===== src/rtl/sgen_fcw_sweep_pkg.sv =====
// Shared types and constants for the FCW sweep generator.
package sgen_fcw_sweep_pkg;

    // Sweep controller states
    typedef enum logic [1:0] {
        ST_IDLE  = 2'd0,
        ST_SWEEP = 2'd1,
        ST_DONE  = 2'd2
    } sweep_state_t;

    // Sweep mode encodings (2'b11 behaves as single)
    localparam logic [1:0] MODE_SINGLE = 2'b00;
    localparam logic [1:0] MODE_SAW    = 2'b01;
    localparam logic [1:0] MODE_TRI    = 2'b10;

endpackage


===== src/rtl/sgen_dwell_cnt.sv =====
// Dwell counter: counts enabled cycles while running, flags the last
// cycle of a dwell (cnt == i_dwell) and wraps to zero on that cycle.
module sgen_dwell_cnt #(
    parameter int gp_dwell_width = 8
) (
    input  logic                      i_clk,
    input  logic                      i_rst_an,
    input  logic                      i_ena,
    input  logic                      i_clr,
    input  logic                      i_run,
    input  logic [gp_dwell_width-1:0] i_dwell,
    output logic [gp_dwell_width-1:0] o_cnt,
    output logic                      o_tc
);

    assign o_tc = (o_cnt == i_dwell);

    // Clear has priority; otherwise count while running and wrap at terminal count
    always_ff @(posedge i_clk or negedge i_rst_an) begin
        if (!i_rst_an) begin
            o_cnt <= '0;
        end else if (i_ena) begin
            if (i_clr) begin
                o_cnt <= '0;
            end else if (i_run) begin
                o_cnt <= o_tc ? '0 : o_cnt + 1'b1;
            end
        end
    end

endmodule


===== src/rtl/sgen_fcw_sweep.sv =====
// FCW sweep generator feeding sgen_nco: steps an unsigned FCW from start to
// stop with a programmable dwell per value, for single, sawtooth-repeat and
// triangle-repeat chirps. A zero step gives a CW tone at the start value.
//
// Control handshake: i_start is a request that is taken only on an enabled
// cycle while o_busy is low (o_busy acts as "not ready"); a request seen
// while o_busy is high is dropped, not queued. i_stop on an enabled cycle
// always wins and returns the block to idle.
module sgen_fcw_sweep
    import sgen_fcw_sweep_pkg::*;
#(
    parameter int gp_phase_accu_width = 16,
    parameter int gp_dwell_width      = 8
) (
    input  logic                           i_clk,
    input  logic                           i_rst_an,
    input  logic                           i_ena,
    input  logic                           i_start,
    input  logic                           i_stop,
    input  logic [1:0]                     i_mode,
    input  logic [gp_phase_accu_width-1:0] i_fcw_start,
    input  logic [gp_phase_accu_width-1:0] i_fcw_stop,
    input  logic [gp_phase_accu_width-1:0] i_fcw_step,
    input  logic [gp_dwell_width-1:0]      i_dwell,
    output logic [gp_phase_accu_width-1:0] o_fcw,
    output logic                           o_busy,
    output logic                           o_done,
    output logic [1:0]                     o_dbg_state
);

    localparam int W = gp_phase_accu_width;
    localparam int D = gp_dwell_width;

    sweep_state_t  state_q;
    logic [1:0]    mode_q;
    logic [W-1:0]  start_q;
    logic [W-1:0]  stop_q;
    logic [W-1:0]  step_q;
    logic [D-1:0]  dwell_q;
    logic          dir_up_q;

    logic          cnt_clr;
    logic          cnt_run;
    logic [D-1:0]  cnt;
    logic          cnt_tc;

    logic          start_ok;
    logic [W-1:0]  fcw_fwd;
    logic [W-1:0]  fcw_rev;

    // One step from cur toward lim in W+1 bits, clamped at lim so it never
    // overshoots or wraps around the FCW range.
    function automatic logic [W-1:0] step_clamp(
        input logic [W-1:0] cur,
        input logic [W-1:0] step,
        input logic [W-1:0] lim,
        input logic         up
    );
        logic [W:0] s;
        if (up) begin
            s = {1'b0, cur} + {1'b0, step};
            step_clamp = (s > {1'b0, lim}) ? lim : s[W-1:0];
        end else begin
            s = {1'b0, cur} - {1'b0, step};
            step_clamp = (s[W] || (s[W-1:0] < lim)) ? lim : s[W-1:0];
        end
    endfunction

    assign o_dbg_state = state_q;
    assign start_ok    = (state_q == ST_IDLE) && i_start && !i_stop;
    assign cnt_clr     = i_stop || start_ok;
    assign cnt_run     = (state_q == ST_SWEEP);

    // Forward step toward stop, and reversed step back toward start for triangle turnaround
    always_comb begin
        fcw_fwd = step_clamp(o_fcw, step_q, stop_q, dir_up_q);
        fcw_rev = step_clamp(o_fcw, step_q, start_q, !dir_up_q);
    end

    sgen_dwell_cnt #(
        .gp_dwell_width (D)
    ) u_dwell_cnt (
        .i_clk    (i_clk),
        .i_rst_an (i_rst_an),
        .i_ena    (i_ena),
        .i_clr    (cnt_clr),
        .i_run    (cnt_run),
        .i_dwell  (dwell_q),
        .o_cnt    (cnt),
        .o_tc     (cnt_tc)
    );

    // Sweep FSM with registered outputs and latched configuration
    always_ff @(posedge i_clk or negedge i_rst_an) begin
        if (!i_rst_an) begin
            state_q  <= ST_IDLE;
            mode_q   <= '0;
            start_q  <= '0;
            stop_q   <= '0;
            step_q   <= '0;
            dwell_q  <= '0;
            dir_up_q <= 1'b0;
            o_fcw    <= '0;
            o_busy   <= 1'b0;
            o_done   <= 1'b0;
        end else if (i_ena) begin
            if (i_stop) begin
                state_q <= ST_IDLE;
                o_fcw   <= '0;
                o_busy  <= 1'b0;
                o_done  <= 1'b0;
            end else begin
                case (state_q)
                    ST_IDLE: begin
                        o_done <= 1'b0;
                        if (i_start) begin
                            mode_q   <= i_mode;
                            start_q  <= i_fcw_start;
                            stop_q   <= i_fcw_stop;
                            step_q   <= i_fcw_step;
                            dwell_q  <= i_dwell;
                            dir_up_q <= (i_fcw_stop >= i_fcw_start);
                            o_fcw    <= i_fcw_start;
                            o_busy   <= 1'b1;
                            state_q  <= ST_SWEEP;
                        end
                    end
                    ST_SWEEP: begin
                        // A zero step is a CW tone: never advance, never finish
                        if (cnt_tc && (step_q != '0)) begin
                            if (o_fcw == stop_q) begin
                                case (mode_q)
                                    MODE_SAW: begin
                                        o_fcw <= start_q;
                                    end
                                    MODE_TRI: begin
                                        o_fcw    <= fcw_rev;
                                        start_q  <= stop_q;
                                        stop_q   <= start_q;
                                        dir_up_q <= !dir_up_q;
                                    end
                                    default: begin
                                        o_done  <= 1'b1;
                                        state_q <= ST_DONE;
                                    end
                                endcase
                            end else begin
                                o_fcw <= fcw_fwd;
                            end
                        end
                    end
                    ST_DONE: begin
                        o_done  <= 1'b0;
                        o_busy  <= 1'b0;
                        state_q <= ST_IDLE;
                    end
                    default: begin
                        state_q <= ST_IDLE;
                        o_busy  <= 1'b0;
                        o_done  <= 1'b0;
                    end
                endcase
            end
        end
    end

endmodule


===== config.mk =====
export PLATFORM = ihp-sg13g2
export DESIGN_NAME = sgen_fcw_sweep
export DESIGN_NICKNAME = d
export VERILOG_FILES = /design/src/rtl/sgen_fcw_sweep_pkg.sv /design/src/rtl/sgen_dwell_cnt.sv /design/src/rtl/sgen_fcw_sweep.sv
export SDC_FILE = /design/constraint.sdc
export NUM_CORES = 1
export LEC_CHECK = 0
export ABC_AREA = 1
export BUFFER_PORTS_ARGS = -buffer_cell sg13g2_buf_2
export CORE_MARGIN = 24
export CORE_UTILIZATION = 40
export CTS_CLUSTER_SIZE = 5
export DETAILED_ROUTE_END_ITERATION = 8
export PLACE_DENSITY_LB_ADDON = 0.25
export RECOVER_POWER = 25
export REMOVE_ABC_BUFFERS = 1
export SLEW_MARGIN = 25
export SYNTH_ARGS = -nofsm -noshare
export SYNTH_HDL_FRONTEND = slang
export SYNTH_HIERARCHICAL = 1
export SYNTH_SLANG_ARGS = --single-unit

===== constraint.sdc =====
create_clock -name i_clk -period 6.05 [get_ports i_clk]
set_input_delay 0.9075 -clock i_clk [delete_from_list [all_inputs] [get_ports i_clk]]
set_output_delay 0.9075 -clock i_clk [all_outputs]
set_load 0.05 [all_outputs]

==> results.yml, run 1 <==
status:
  outcome: "finished with violations"
  violations: "max-fanout violations"
place:
  gp_congestion: 0.514
  io_buffers: 82
  placed_cell_area_um2: 15600
  dpl.hpwl_mm: 30.8
layout:
  final_nets: 1499
  fillers: 2445
  n_antenna_cell: 0
  drive_gt1_frac: 0.167
  final_area_um2: 16400
  area_delta_synth_final_pct: 8.44
logic_synthesis:
  synthFlopType: "dfrbpq_1"
  yosysSeqAreaShare: 0.281
  syn-cell-area_um2: 15200
  synth_top_area_cell: "dfrbpq_1"
  synthTopCellsByArea: "dfrbpq_1 28%, nand2_1 17%, nand3_1 7.2%, nand2_2 6.5%, nor2_1 5.9%"
  ys_types: 33
  ys_warn_count: 4
  yosysTopAreaCellShare: 0.281
  synth.avg_cell_area_um2: 11.4
  ys_seq_elements: 87
  synthCells: 1327
critical_path:
  slowest_delay_ns: 0.26
  worst-path-max-fanout: 8
  cp.arrival_ns: 3.87
  rr_worst_depth: 37
  crit_type: "register to register"
  timing.rr.start: "o_fcw[1]"
  crit_top_cell: "nand2_2"
  crit_path_top_delay_cell: "dfrbpq_1"
  cp-start-kind: "register"
  regToRegEndpoint: "o_fcw[3]"
  cp.required_ns: 6.24
  critical_path.endpoint: "o_fcw[3]"
  endpoint_kind: "register"
  rrSetupSlack_ns: 2.36
  startpoint: "o_fcw[1]"
floorplanning:
  fp.dieW_um: 243
  io_pins: 83
  die-area_um2: 58900
  rows: 50
  start_util: 0.413
  dieHeight_um: 243
  well_tap_count: 0
  core_area_um2: 36700
timing:
  rsz0062_at_grt: "no"
  clock.fmax_ghz: 0.271
  setup_viol: 0
  drv_fanout: 1
  slew_violations: 0
  fin_worst_skew_ns: 0.0126
  worstMarginPinSlew_ns: 0.464
  fin_crit_ns: 3.69
  hold_violations: 0
  period_share: 0.610
  setup_tns_ns: 0
  relSlewSlack: 0.815
global_routing:
  antenna_found_initial: 0
  grt_pass1_wl_mm: 57.9
  grt-ovfl-total: 0
  grt_pass1_vias: 8738
  grt_use_total: 0.0853
  grt_start_max_net_pins: 17
power:
  p_leak_nw: 1310
  power_density_nw_per_um2: 242
  ir_drop_v: 0.0211
detailed_routing:
  wl_per_cell_um: 26.2
  routed-via-count: 8677
  drc_errors: 0
  drtIter0Drc: 493
  drt_pass1_iterations: 4
  viasPerCell: 6.01
  antenna_left: 0
  wl_mm: 37.7
clock_network:
  clk_latency_ns: 0.31
  postCtsSetupBuffers: 0
  tritoncts.num_buffers: 17
  cts_hold_buf: 0
  cts.clk_slew.worst_paths_ns: 0.03
  root_buffer: "buf_8"
  cts_tree: "built"
  clock_path_buffers: 2
  htree_levels: 4
  ctsResizeCount: 0
  cts.sinks: 87
worst_hold_path:
  holdPathStages: 2
  hold_path_class: "register to register"
  hp-start: "o_busy"
flow_run:
  drv_cap: 0
placed cells by master, fill, tap and decap left out:
master      n
dfrbpq_1   87
xor2_1     14
o21ai_1    92
buf_1      81
buf_2      81
a221oi_1    3
inv_4       1
nand4_1     7
a21oi_2     4
buf_8       1
nor2b_2     3
nand2b_1   10
inv_2       5
nand2_1   346
nor2_2     37
nand2_2    91
mux2_1     14
and2_1      1
nor2_1    123
nor4_1      6
xnor2_1    38
nand2b_2    1
a21o_1      5
inv_1     140
nor3_2      1
nand3_1   120
nor3_1     16
nor2b_1     6
a21oi_1    65
buf_16     16
a22oi_1    28
flip-flops by register name, summed over array words and instances (netlist names):
signal	count
o_fcw	16
start_q	16
step_q	16
stop_q	16
dwell_q	8
u_dwell_cnt/o_cnt	8
mode_q	2
o_dbg_state	2
dir_up_q	1
o_busy	1
o_done	1
worst max-delay path: cells and delay by family, from the launching register on:
kind            cells  cell delay [ns]
buf+inv             5             0.47
flops               1             0.26
compound gates      7             0.95
simple gates       25             1.88
layer usage:
metal | part of all wire | wire (µm) | track usage
Metal5 | 0.0015 | 55 | 0
Metal4 | 0.032 | 1210 | 0.000371
Metal3 | 0.48 | 18200 | 0.150
Metal2 | 0.48 | 18300 | 0.195
power breakdown:
| group | total [mW] | switching, mW | internal, mW |
|---|---|---|---|
| registers | 1.27 | 0.203 | 1.07 |
| logic | 2.11 | 1.41 | 0.696 |
| clock network | 0.607 | 0.204 | 0.401 |
Yosys cell counts (all sizes together) (11+ instances only):
master	instances
a22oi	28
mux2	14
nand2b	11
xor2	14
o21ai	92
nor2	160
nand2	437
buf	70
xnor2	38
inv	137
nand3	120
nor3	17
a21oi	69
dfrbpq	87
area by class of cell:
type	count	area, µm²	area share
Inverter	137	760	0.0462
Sequential cell	87	4260	0.259
Clock buffer	17	749	0.0456
Clock inverter	9	49.0	0.00298
Timing Repair Buffer	162	1320	0.0804
Multi-Input combinational cell	1031	9300	0.566
how the worst min path moves through the flow:
stage | to | slack, ns
after global routing | o_busy | 0.33
after floorplan | mode_q[1] | 0.28
after detailed placement | o_busy | 0.29
final | o_busy | 0.30
after CTS | o_busy | 0.30
after global placement | o_busy | 0.29
metrics by stage:
stage / power (mW) / hold slack (ns) / utilization / std cells / setup slack (ns)
floorplan: 2.70 / 0.282 / - / 1255 / 2.53
global placement: 3.34 / 0.290 / 0.426 / 1417 / 2.55
detailed placement: 3.35 / 0.294 / 0.426 / 1417 / 2.42
CTS: 3.97 / 0.303 / 0.448 / 1443 / 2.41
global route: 4.27 / 0.328 / 0.448 / 1443 / 2.00
finish: 3.99 / 0.300 / 0.448 / 1443 / 2.36
cells by family after synthesis:
kind of cell	count (synthesis)	synth area share
buffers and inverters	209	0.106
DFF	87	0.281
AOI/OAI and AO/OA	197	0.125
xor gates and xnor gates	52	0.0498
and+or+nand+nor	768	0.422
muxes	14	0.0168
Power figures use the tool's default switching activity.
==> run 2: changes to the inputs <==
==> constraint.sdc (replaced) <==
create_clock -name i_clk -period 3.7 [get_ports i_clk]
set_input_delay 0.555 -clock i_clk [delete_from_list [all_inputs] [get_ports i_clk]]
set_output_delay 0.555 -clock i_clk [all_outputs]
set_load 0.05 [all_outputs]
==> run 2 against run 1 <==
The run still ends with max-fanout violations unresolved. Sequential power rose by 65%. Critical path depth did not move. First-iteration DRC count fell by 4.7%. Utilization rose by 0.36 points. Global-route usage barely moved. Fmax rose by 9.2%. Cell area rose by 0.79%. Non-clock buffer count rose by 11.
==> results.yml, run 2 (synthesized netlist as in run 1, its figures left out) <==
status:
  outcome: "finished with violations"
  violations: "max-fanout violations"
detailed_routing:
  viasPerCell: 6.06
  drc_errors: 0
  wl_per_cell_um: 26.2
  drt_pass1_iterations: 5
  drt-metal2-wl_mm: 18.1
  drtIter0Drc: 470
  wl_metal3_mm: 18.5
  wl_mm: 38.0
  wl_metal4_mm: 1.48
  routed-via-count: 8804
  antenna_left: 0
critical_path:
  slowest_delay_ns: 0.23
  cp.arrival_ns: 3.56
  crit_family: "simple AND/OR/NAND/NOR gates"
  endpoint_kind: "register"
  crit_top_cell: "nand2_2"
  rrSetupSlack_ns: 0.32
  crit_type: "register to register"
  critPathBufInv: 6
  timing.rr.start: "o_fcw[1]"
  worst-path-max-fanout: 7
  regToRegEndpoint: "o_fcw[2]"
  cp.required_ns: 3.88
  cp-start-kind: "register"
  rr_worst_depth: 37
  crit_path_top_delay_cell: "dfrbpq_2"
layout:
  area_delta_synth_final_pct: 9.30
  final_area_um2: 16600
  final_nets: 1510
  n_antenna_cell: 0
  stdcell_count: 1454
  layout_commonest_cell: "nand2_1"
  drive_gt1_frac: 0.178
  final_cell_mix: "345 x nand2_1, 140 x inv_1, 123 x nor2_1, 120 x nand3_1"
clock_network:
  clk_latency_ns: 0.30
  tritoncts.num_buffers: 17
  cts_hold_buf: 0
  htree_levels: 4
  root_buffer: "buf_8"
  cts.sinks: 87
  cts_tree: "built"
  cts.clk_slew.worst_paths_ns: 0.03
  clock_path_buffers: 2
floorplanning:
  rows: 50
  die-area_um2: 58900
  well_tap_count: 0
  dieHeight_um: 243
  start_util: 0.413
  core_area_um2: 36700
  io_pins: 83
  fp.dieW_um: 243
global_routing:
  grt_start_max_net_pins: 17
  antenna_found_initial: 0
  grt_use_total: 0.0857
  grt_pass1_vias: 8832
  grt-ovfl-total: 0
  grt_pass1_wl_mm: 58.4
timing:
  fin_crit_ns: 3.38
  clock.fmax_ghz: 0.296
  setup_viol: 0
  period_share: 0.913
  slew_violations: 0
  relSlewSlack: 0.769
  fin_worst_skew_ns: 0.00607
  worstMarginPinSlew_ns: 0.580
  hold_violations: 0
  drv_fanout: 1
power:
  p_leak_nw: 1320
  power_density_nw_per_um2: 396
  power_frac_clock: 0.149
  ir_drop_v: 0.0134
  switching_share: 0.453
  p_sw_mw: 2.97
  p_int_mw: 3.59
  seq_power_share: 0.318
  combPwrFrac: 0.533
place:
  placed_cell_area_um2: 15700
  gp_congestion: 0.522
  dpl.hpwl_mm: 30.7
  place_inst: 1423
  io_buffers: 82
worst_hold_path:
  hold_path_class: "register to register"
  holdPathStages: 2
  holdPathEnd: "mode_q[1]"
  hp-start: "mode_q[1]"
flow_run:
  drv_cap: 0
-- run 2: repair_timing --
action | 4_1_cts | 5_1_grt
gates resized for setup | 0 | 12
setup buffers | 0 | 5
endpoints found under the setup margin | 0 | 15
-- run 2: how the worst max path moves through the flow --
stage,to,start,cells after the start
after global placement,o_fcw[13],o_fcw[0],35
final,o_fcw[2],o_fcw[1],37
after CTS,o_fcw[13],o_fcw[1],37
after global routing,o_fcw[3],step_q[0],38
after detailed placement,o_fcw[13],o_fcw[0],35
after floorplan,o_fcw[15],o_dbg_state[0],8
-- run 2: layer usage --
layer | share of wire | vias to the layer above | global-route usage
Metal3 | 0.49 | 248 | 0.152
Metal5 | 0.00058 | - | 0
Metal1 | - | 4551 | -
Metal2 | 0.48 | 3999 | 0.191
Metal4 | 0.039 | 6 | 0.00297
-- run 2: tightest hold or removal path, cell delays in order (launching register included) --
cell,delay [ns]
dfrbpq_1,0.17
inv_1,0.05
a21oi_1,0.06
-- run 2: layout make-up --
class,count,area (µm²)
multi-input combinational,1031,9300
inverter,137,760
fill,2410,20200
timing repair buffer,173,1440
sequential,87,4270
clock inverter,9,49.0
clock buffer,17,749
-- run 2: power by group through the flow --
| stage | sequential [mW] | clock (mW) | combinational, mW |
|---|---|---|---|
| final | 2.09 | 0.977 | 3.49 |
| after global routing | 2.14 | 1.03 | 3.86 |
| after CTS | 2.09 | 0.989 | 3.41 |
| after detailed placement | 2.10 | 0 | 3.39 |
| after global placement | 2.10 | 0 | 3.37 |
| after floorplan | 2.07 | 0 | 2.36 |
-- run 2: through the flow --
step	setup TNS, ns	hold WS [ns]	utilization	total power, mW	setup slack, ns
finish	0	0.305	0.451	6.56	0.324
global route	-0.119	0.338	0.451	7.03	-0.0293
CTS	0	0.309	0.449	6.49	0.176
detailed placement	0	0.300	0.428	5.49	0.188
global placement	0	0.291	0.428	5.47	0.249
floorplan	0	0.282	-	4.42	0.180
==> run 3: changes to the inputs <==
--- a/config.mk
+++ b/config.mk
@@ -7,7 +7,7 @@
 export LEC_CHECK = 0
 export ABC_AREA = 1
 export BUFFER_PORTS_ARGS = -buffer_cell sg13g2_buf_2
-export CORE_MARGIN = 24
+export CORE_MARGIN = 25
 export CORE_UTILIZATION = 40
 export CTS_CLUSTER_SIZE = 5
 export DETAILED_ROUTE_END_ITERATION = 8
==> run 3 against run 2 <==
Sequential power hardly changed. Utilization is 0.82 points lower. Sequential share of layout area about the same. Critical path depth is the same. Cell area barely moved. The run still ends with max-fanout violations unresolved. Setup slack got worse by 0.017 ns. Clock power down 0.7%. Final cell count decreased by 0.21%. Register-to-register slack got worse by 0.02 ns.
==> results.yml, run 3 (synthesized netlist as in run 1, its figures left out) <==
global_routing:
  grt-ovfl-total: 0
  grt_pass1_vias: 8702
  grt_pass1_wl_mm: 58.5
  grt_use_total: 0.0855
  antenna_found_initial: 0
  grt_start_max_net_pins: 17
timing:
  setup_viol: 0
  period_share: 0.917
  fin_crit_ns: 3.39
  worstMarginPinSlew_ns: 0.590
  fin_worst_skew_ns: 0.00306
  rsz0062_at_grt: "no"
  setup_tns_ns: 0
  hold_violations: 0
  relSlewSlack: 0.765
  drv_fanout: 1
  clock.fmax_ghz: 0.295
  slew_violations: 0
status:
  violations: "max-fanout violations"
  outcome: "finished with violations"
layout:
  area_delta_synth_final_pct: 9.19
  layout_commonest_cell: "nand2_1"
  regArea_um2: 4270
  drive_gt1_frac: 0.179
  multi_input_area_um2: 9300
  final_cell_mix: "345 x nand2_1, 140 x inv_1, 123 x nor2_1, 120 x nand3_1, 94 x buf_2"
  fillers: 2455
  final_nets: 1507
  n_antenna_cell: 0
detailed_routing:
  wl_per_cell_um: 26.4
  viasPerCell: 5.99
  antenna_left: 0
  routed-via-count: 8689
  drt_pass1_iterations: 4
  drc_errors: 0
  drtIter0Drc: 524
  wl_mm: 38.4
critical_path:
  crit_path_top_delay_cell: "dfrbpq_2"
  cp.arrival_ns: 3.58
  crit_type: "register to register"
  cp-start-kind: "register"
  cp.required_ns: 3.88
  worst-path-max-fanout: 8
  crit_top_cell: "nand2_2"
  endpoint_kind: "register"
  slowest_delay_ns: 0.23
clock_network:
  htree_levels: 4
  clock_path_buffers: 2
  clk_latency_ns: 0.30
  cts_tree: "built"
  cts.clk_slew.worst_paths_ns: 0.03
  cts.sinks: 87
  root_buffer: "buf_8"
  tritoncts.num_buffers: 17
floorplanning:
  well_tap_count: 0
  core_area_um2: 37400
  rows: 51
  dieHeight_um: 245
  die-area_um2: 59900
  start_util: 0.406
  io_pins: 83
  fp.dieW_um: 245
place:
  dpl.hpwl_mm: 31.4
  gp_congestion: 0.497
  io_buffers: 82
power:
  power_density_nw_per_um2: 397
  ir_drop_v: 0.0137
  p_total_mw: 6.58
  p_leak_nw: 1360
flow_run:
  drv_cap: 0
worst_hold_path:
  hold_path_class: "register to register"
[run 3: worst paths after layout]
| path | startpoint | cells after the start | endpoint | slack (ns) |
|---|---|---|---|---|
| max | o_fcw[1] | 37 | o_fcw[5] | 0.31 |
| min reg2reg | o_busy | 2 | o_busy | 0.30 |
| min | o_busy | 2 | o_busy | 0.30 |
| max reg2reg | o_fcw[1] | 37 | o_fcw[5] | 0.31 |
| min in group asynchronous | i_rst_an | 1 | stop_q[12] | 0.60 |
| max in group asynchronous | i_rst_an | 4 | o_fcw[3] | 2.29 |
[run 3: where the power goes]
group | internal [mW] | switching [mW]
clock network | 0.655 | 0.314
registers | 1.75 | 0.340
logic | 1.19 | 2.33
total | 3.60 | 2.98
[run 3: final cells by class]
class / instances / share of cell area
Sequential cell: 87 / 0.258
Timing Repair Buffer: 170 / 0.0862
Inverter: 137 / 0.0459
Clock inverter: 9 / 0.00296
Multi-Input combinational cell: 1031 / 0.562
Clock buffer: 17 / 0.0453
[run 3: critical path, delay by kind of cell, from the launching register on]
kind | cells | cell delay [ns]
buffers and inverters | 4 | 0.39
AO/OA/AOI/OAI | 5 | 0.60
XOR/XNOR | 1 | 0.15
AND/OR/NAND/NOR | 27 | 1.92
flip-flops | 1 | 0.23
[run 3: repair_timing]
item / in CTS / in global routing
endpoints found under the setup margin: 0 / 15
resized for setup: 0 / 12
hold buffers: 0 / 0
setup buffers: 0 / 6
[run 3: per-stage QoR]
| step | instance area, µm² | cells | hold slack [ns] | util | setup WS, ns |
|---|---|---|---|---|---|
| 2_1_floorplan | 14300 | 1255 | 0.282 | - | 0.180 |
| 3_3_place_gp | 15700 | 1419 | 0.292 | 0.420 | 0.346 |
| 3_5_place_dp | 15700 | 1419 | 0.292 | 0.420 | 0.230 |
| 4_1_cts | 16500 | 1445 | 0.306 | 0.441 | 0.208 |
| 5_1_grt | 16600 | 1451 | 0.322 | 0.443 | 0.00140 |
| 6_report | 16600 | 1451 | 0.302 | 0.443 | 0.307 |
[run 3: per-layer routing]
| metal | wire, µm | GRT usage |
|---|---|---|
| Metal5 | 56 | 0 |
| Metal4 | 1240 | 0 |
| Metal3 | 18900 | 0.153 |
| Metal2 | 18200 | 0.192 |
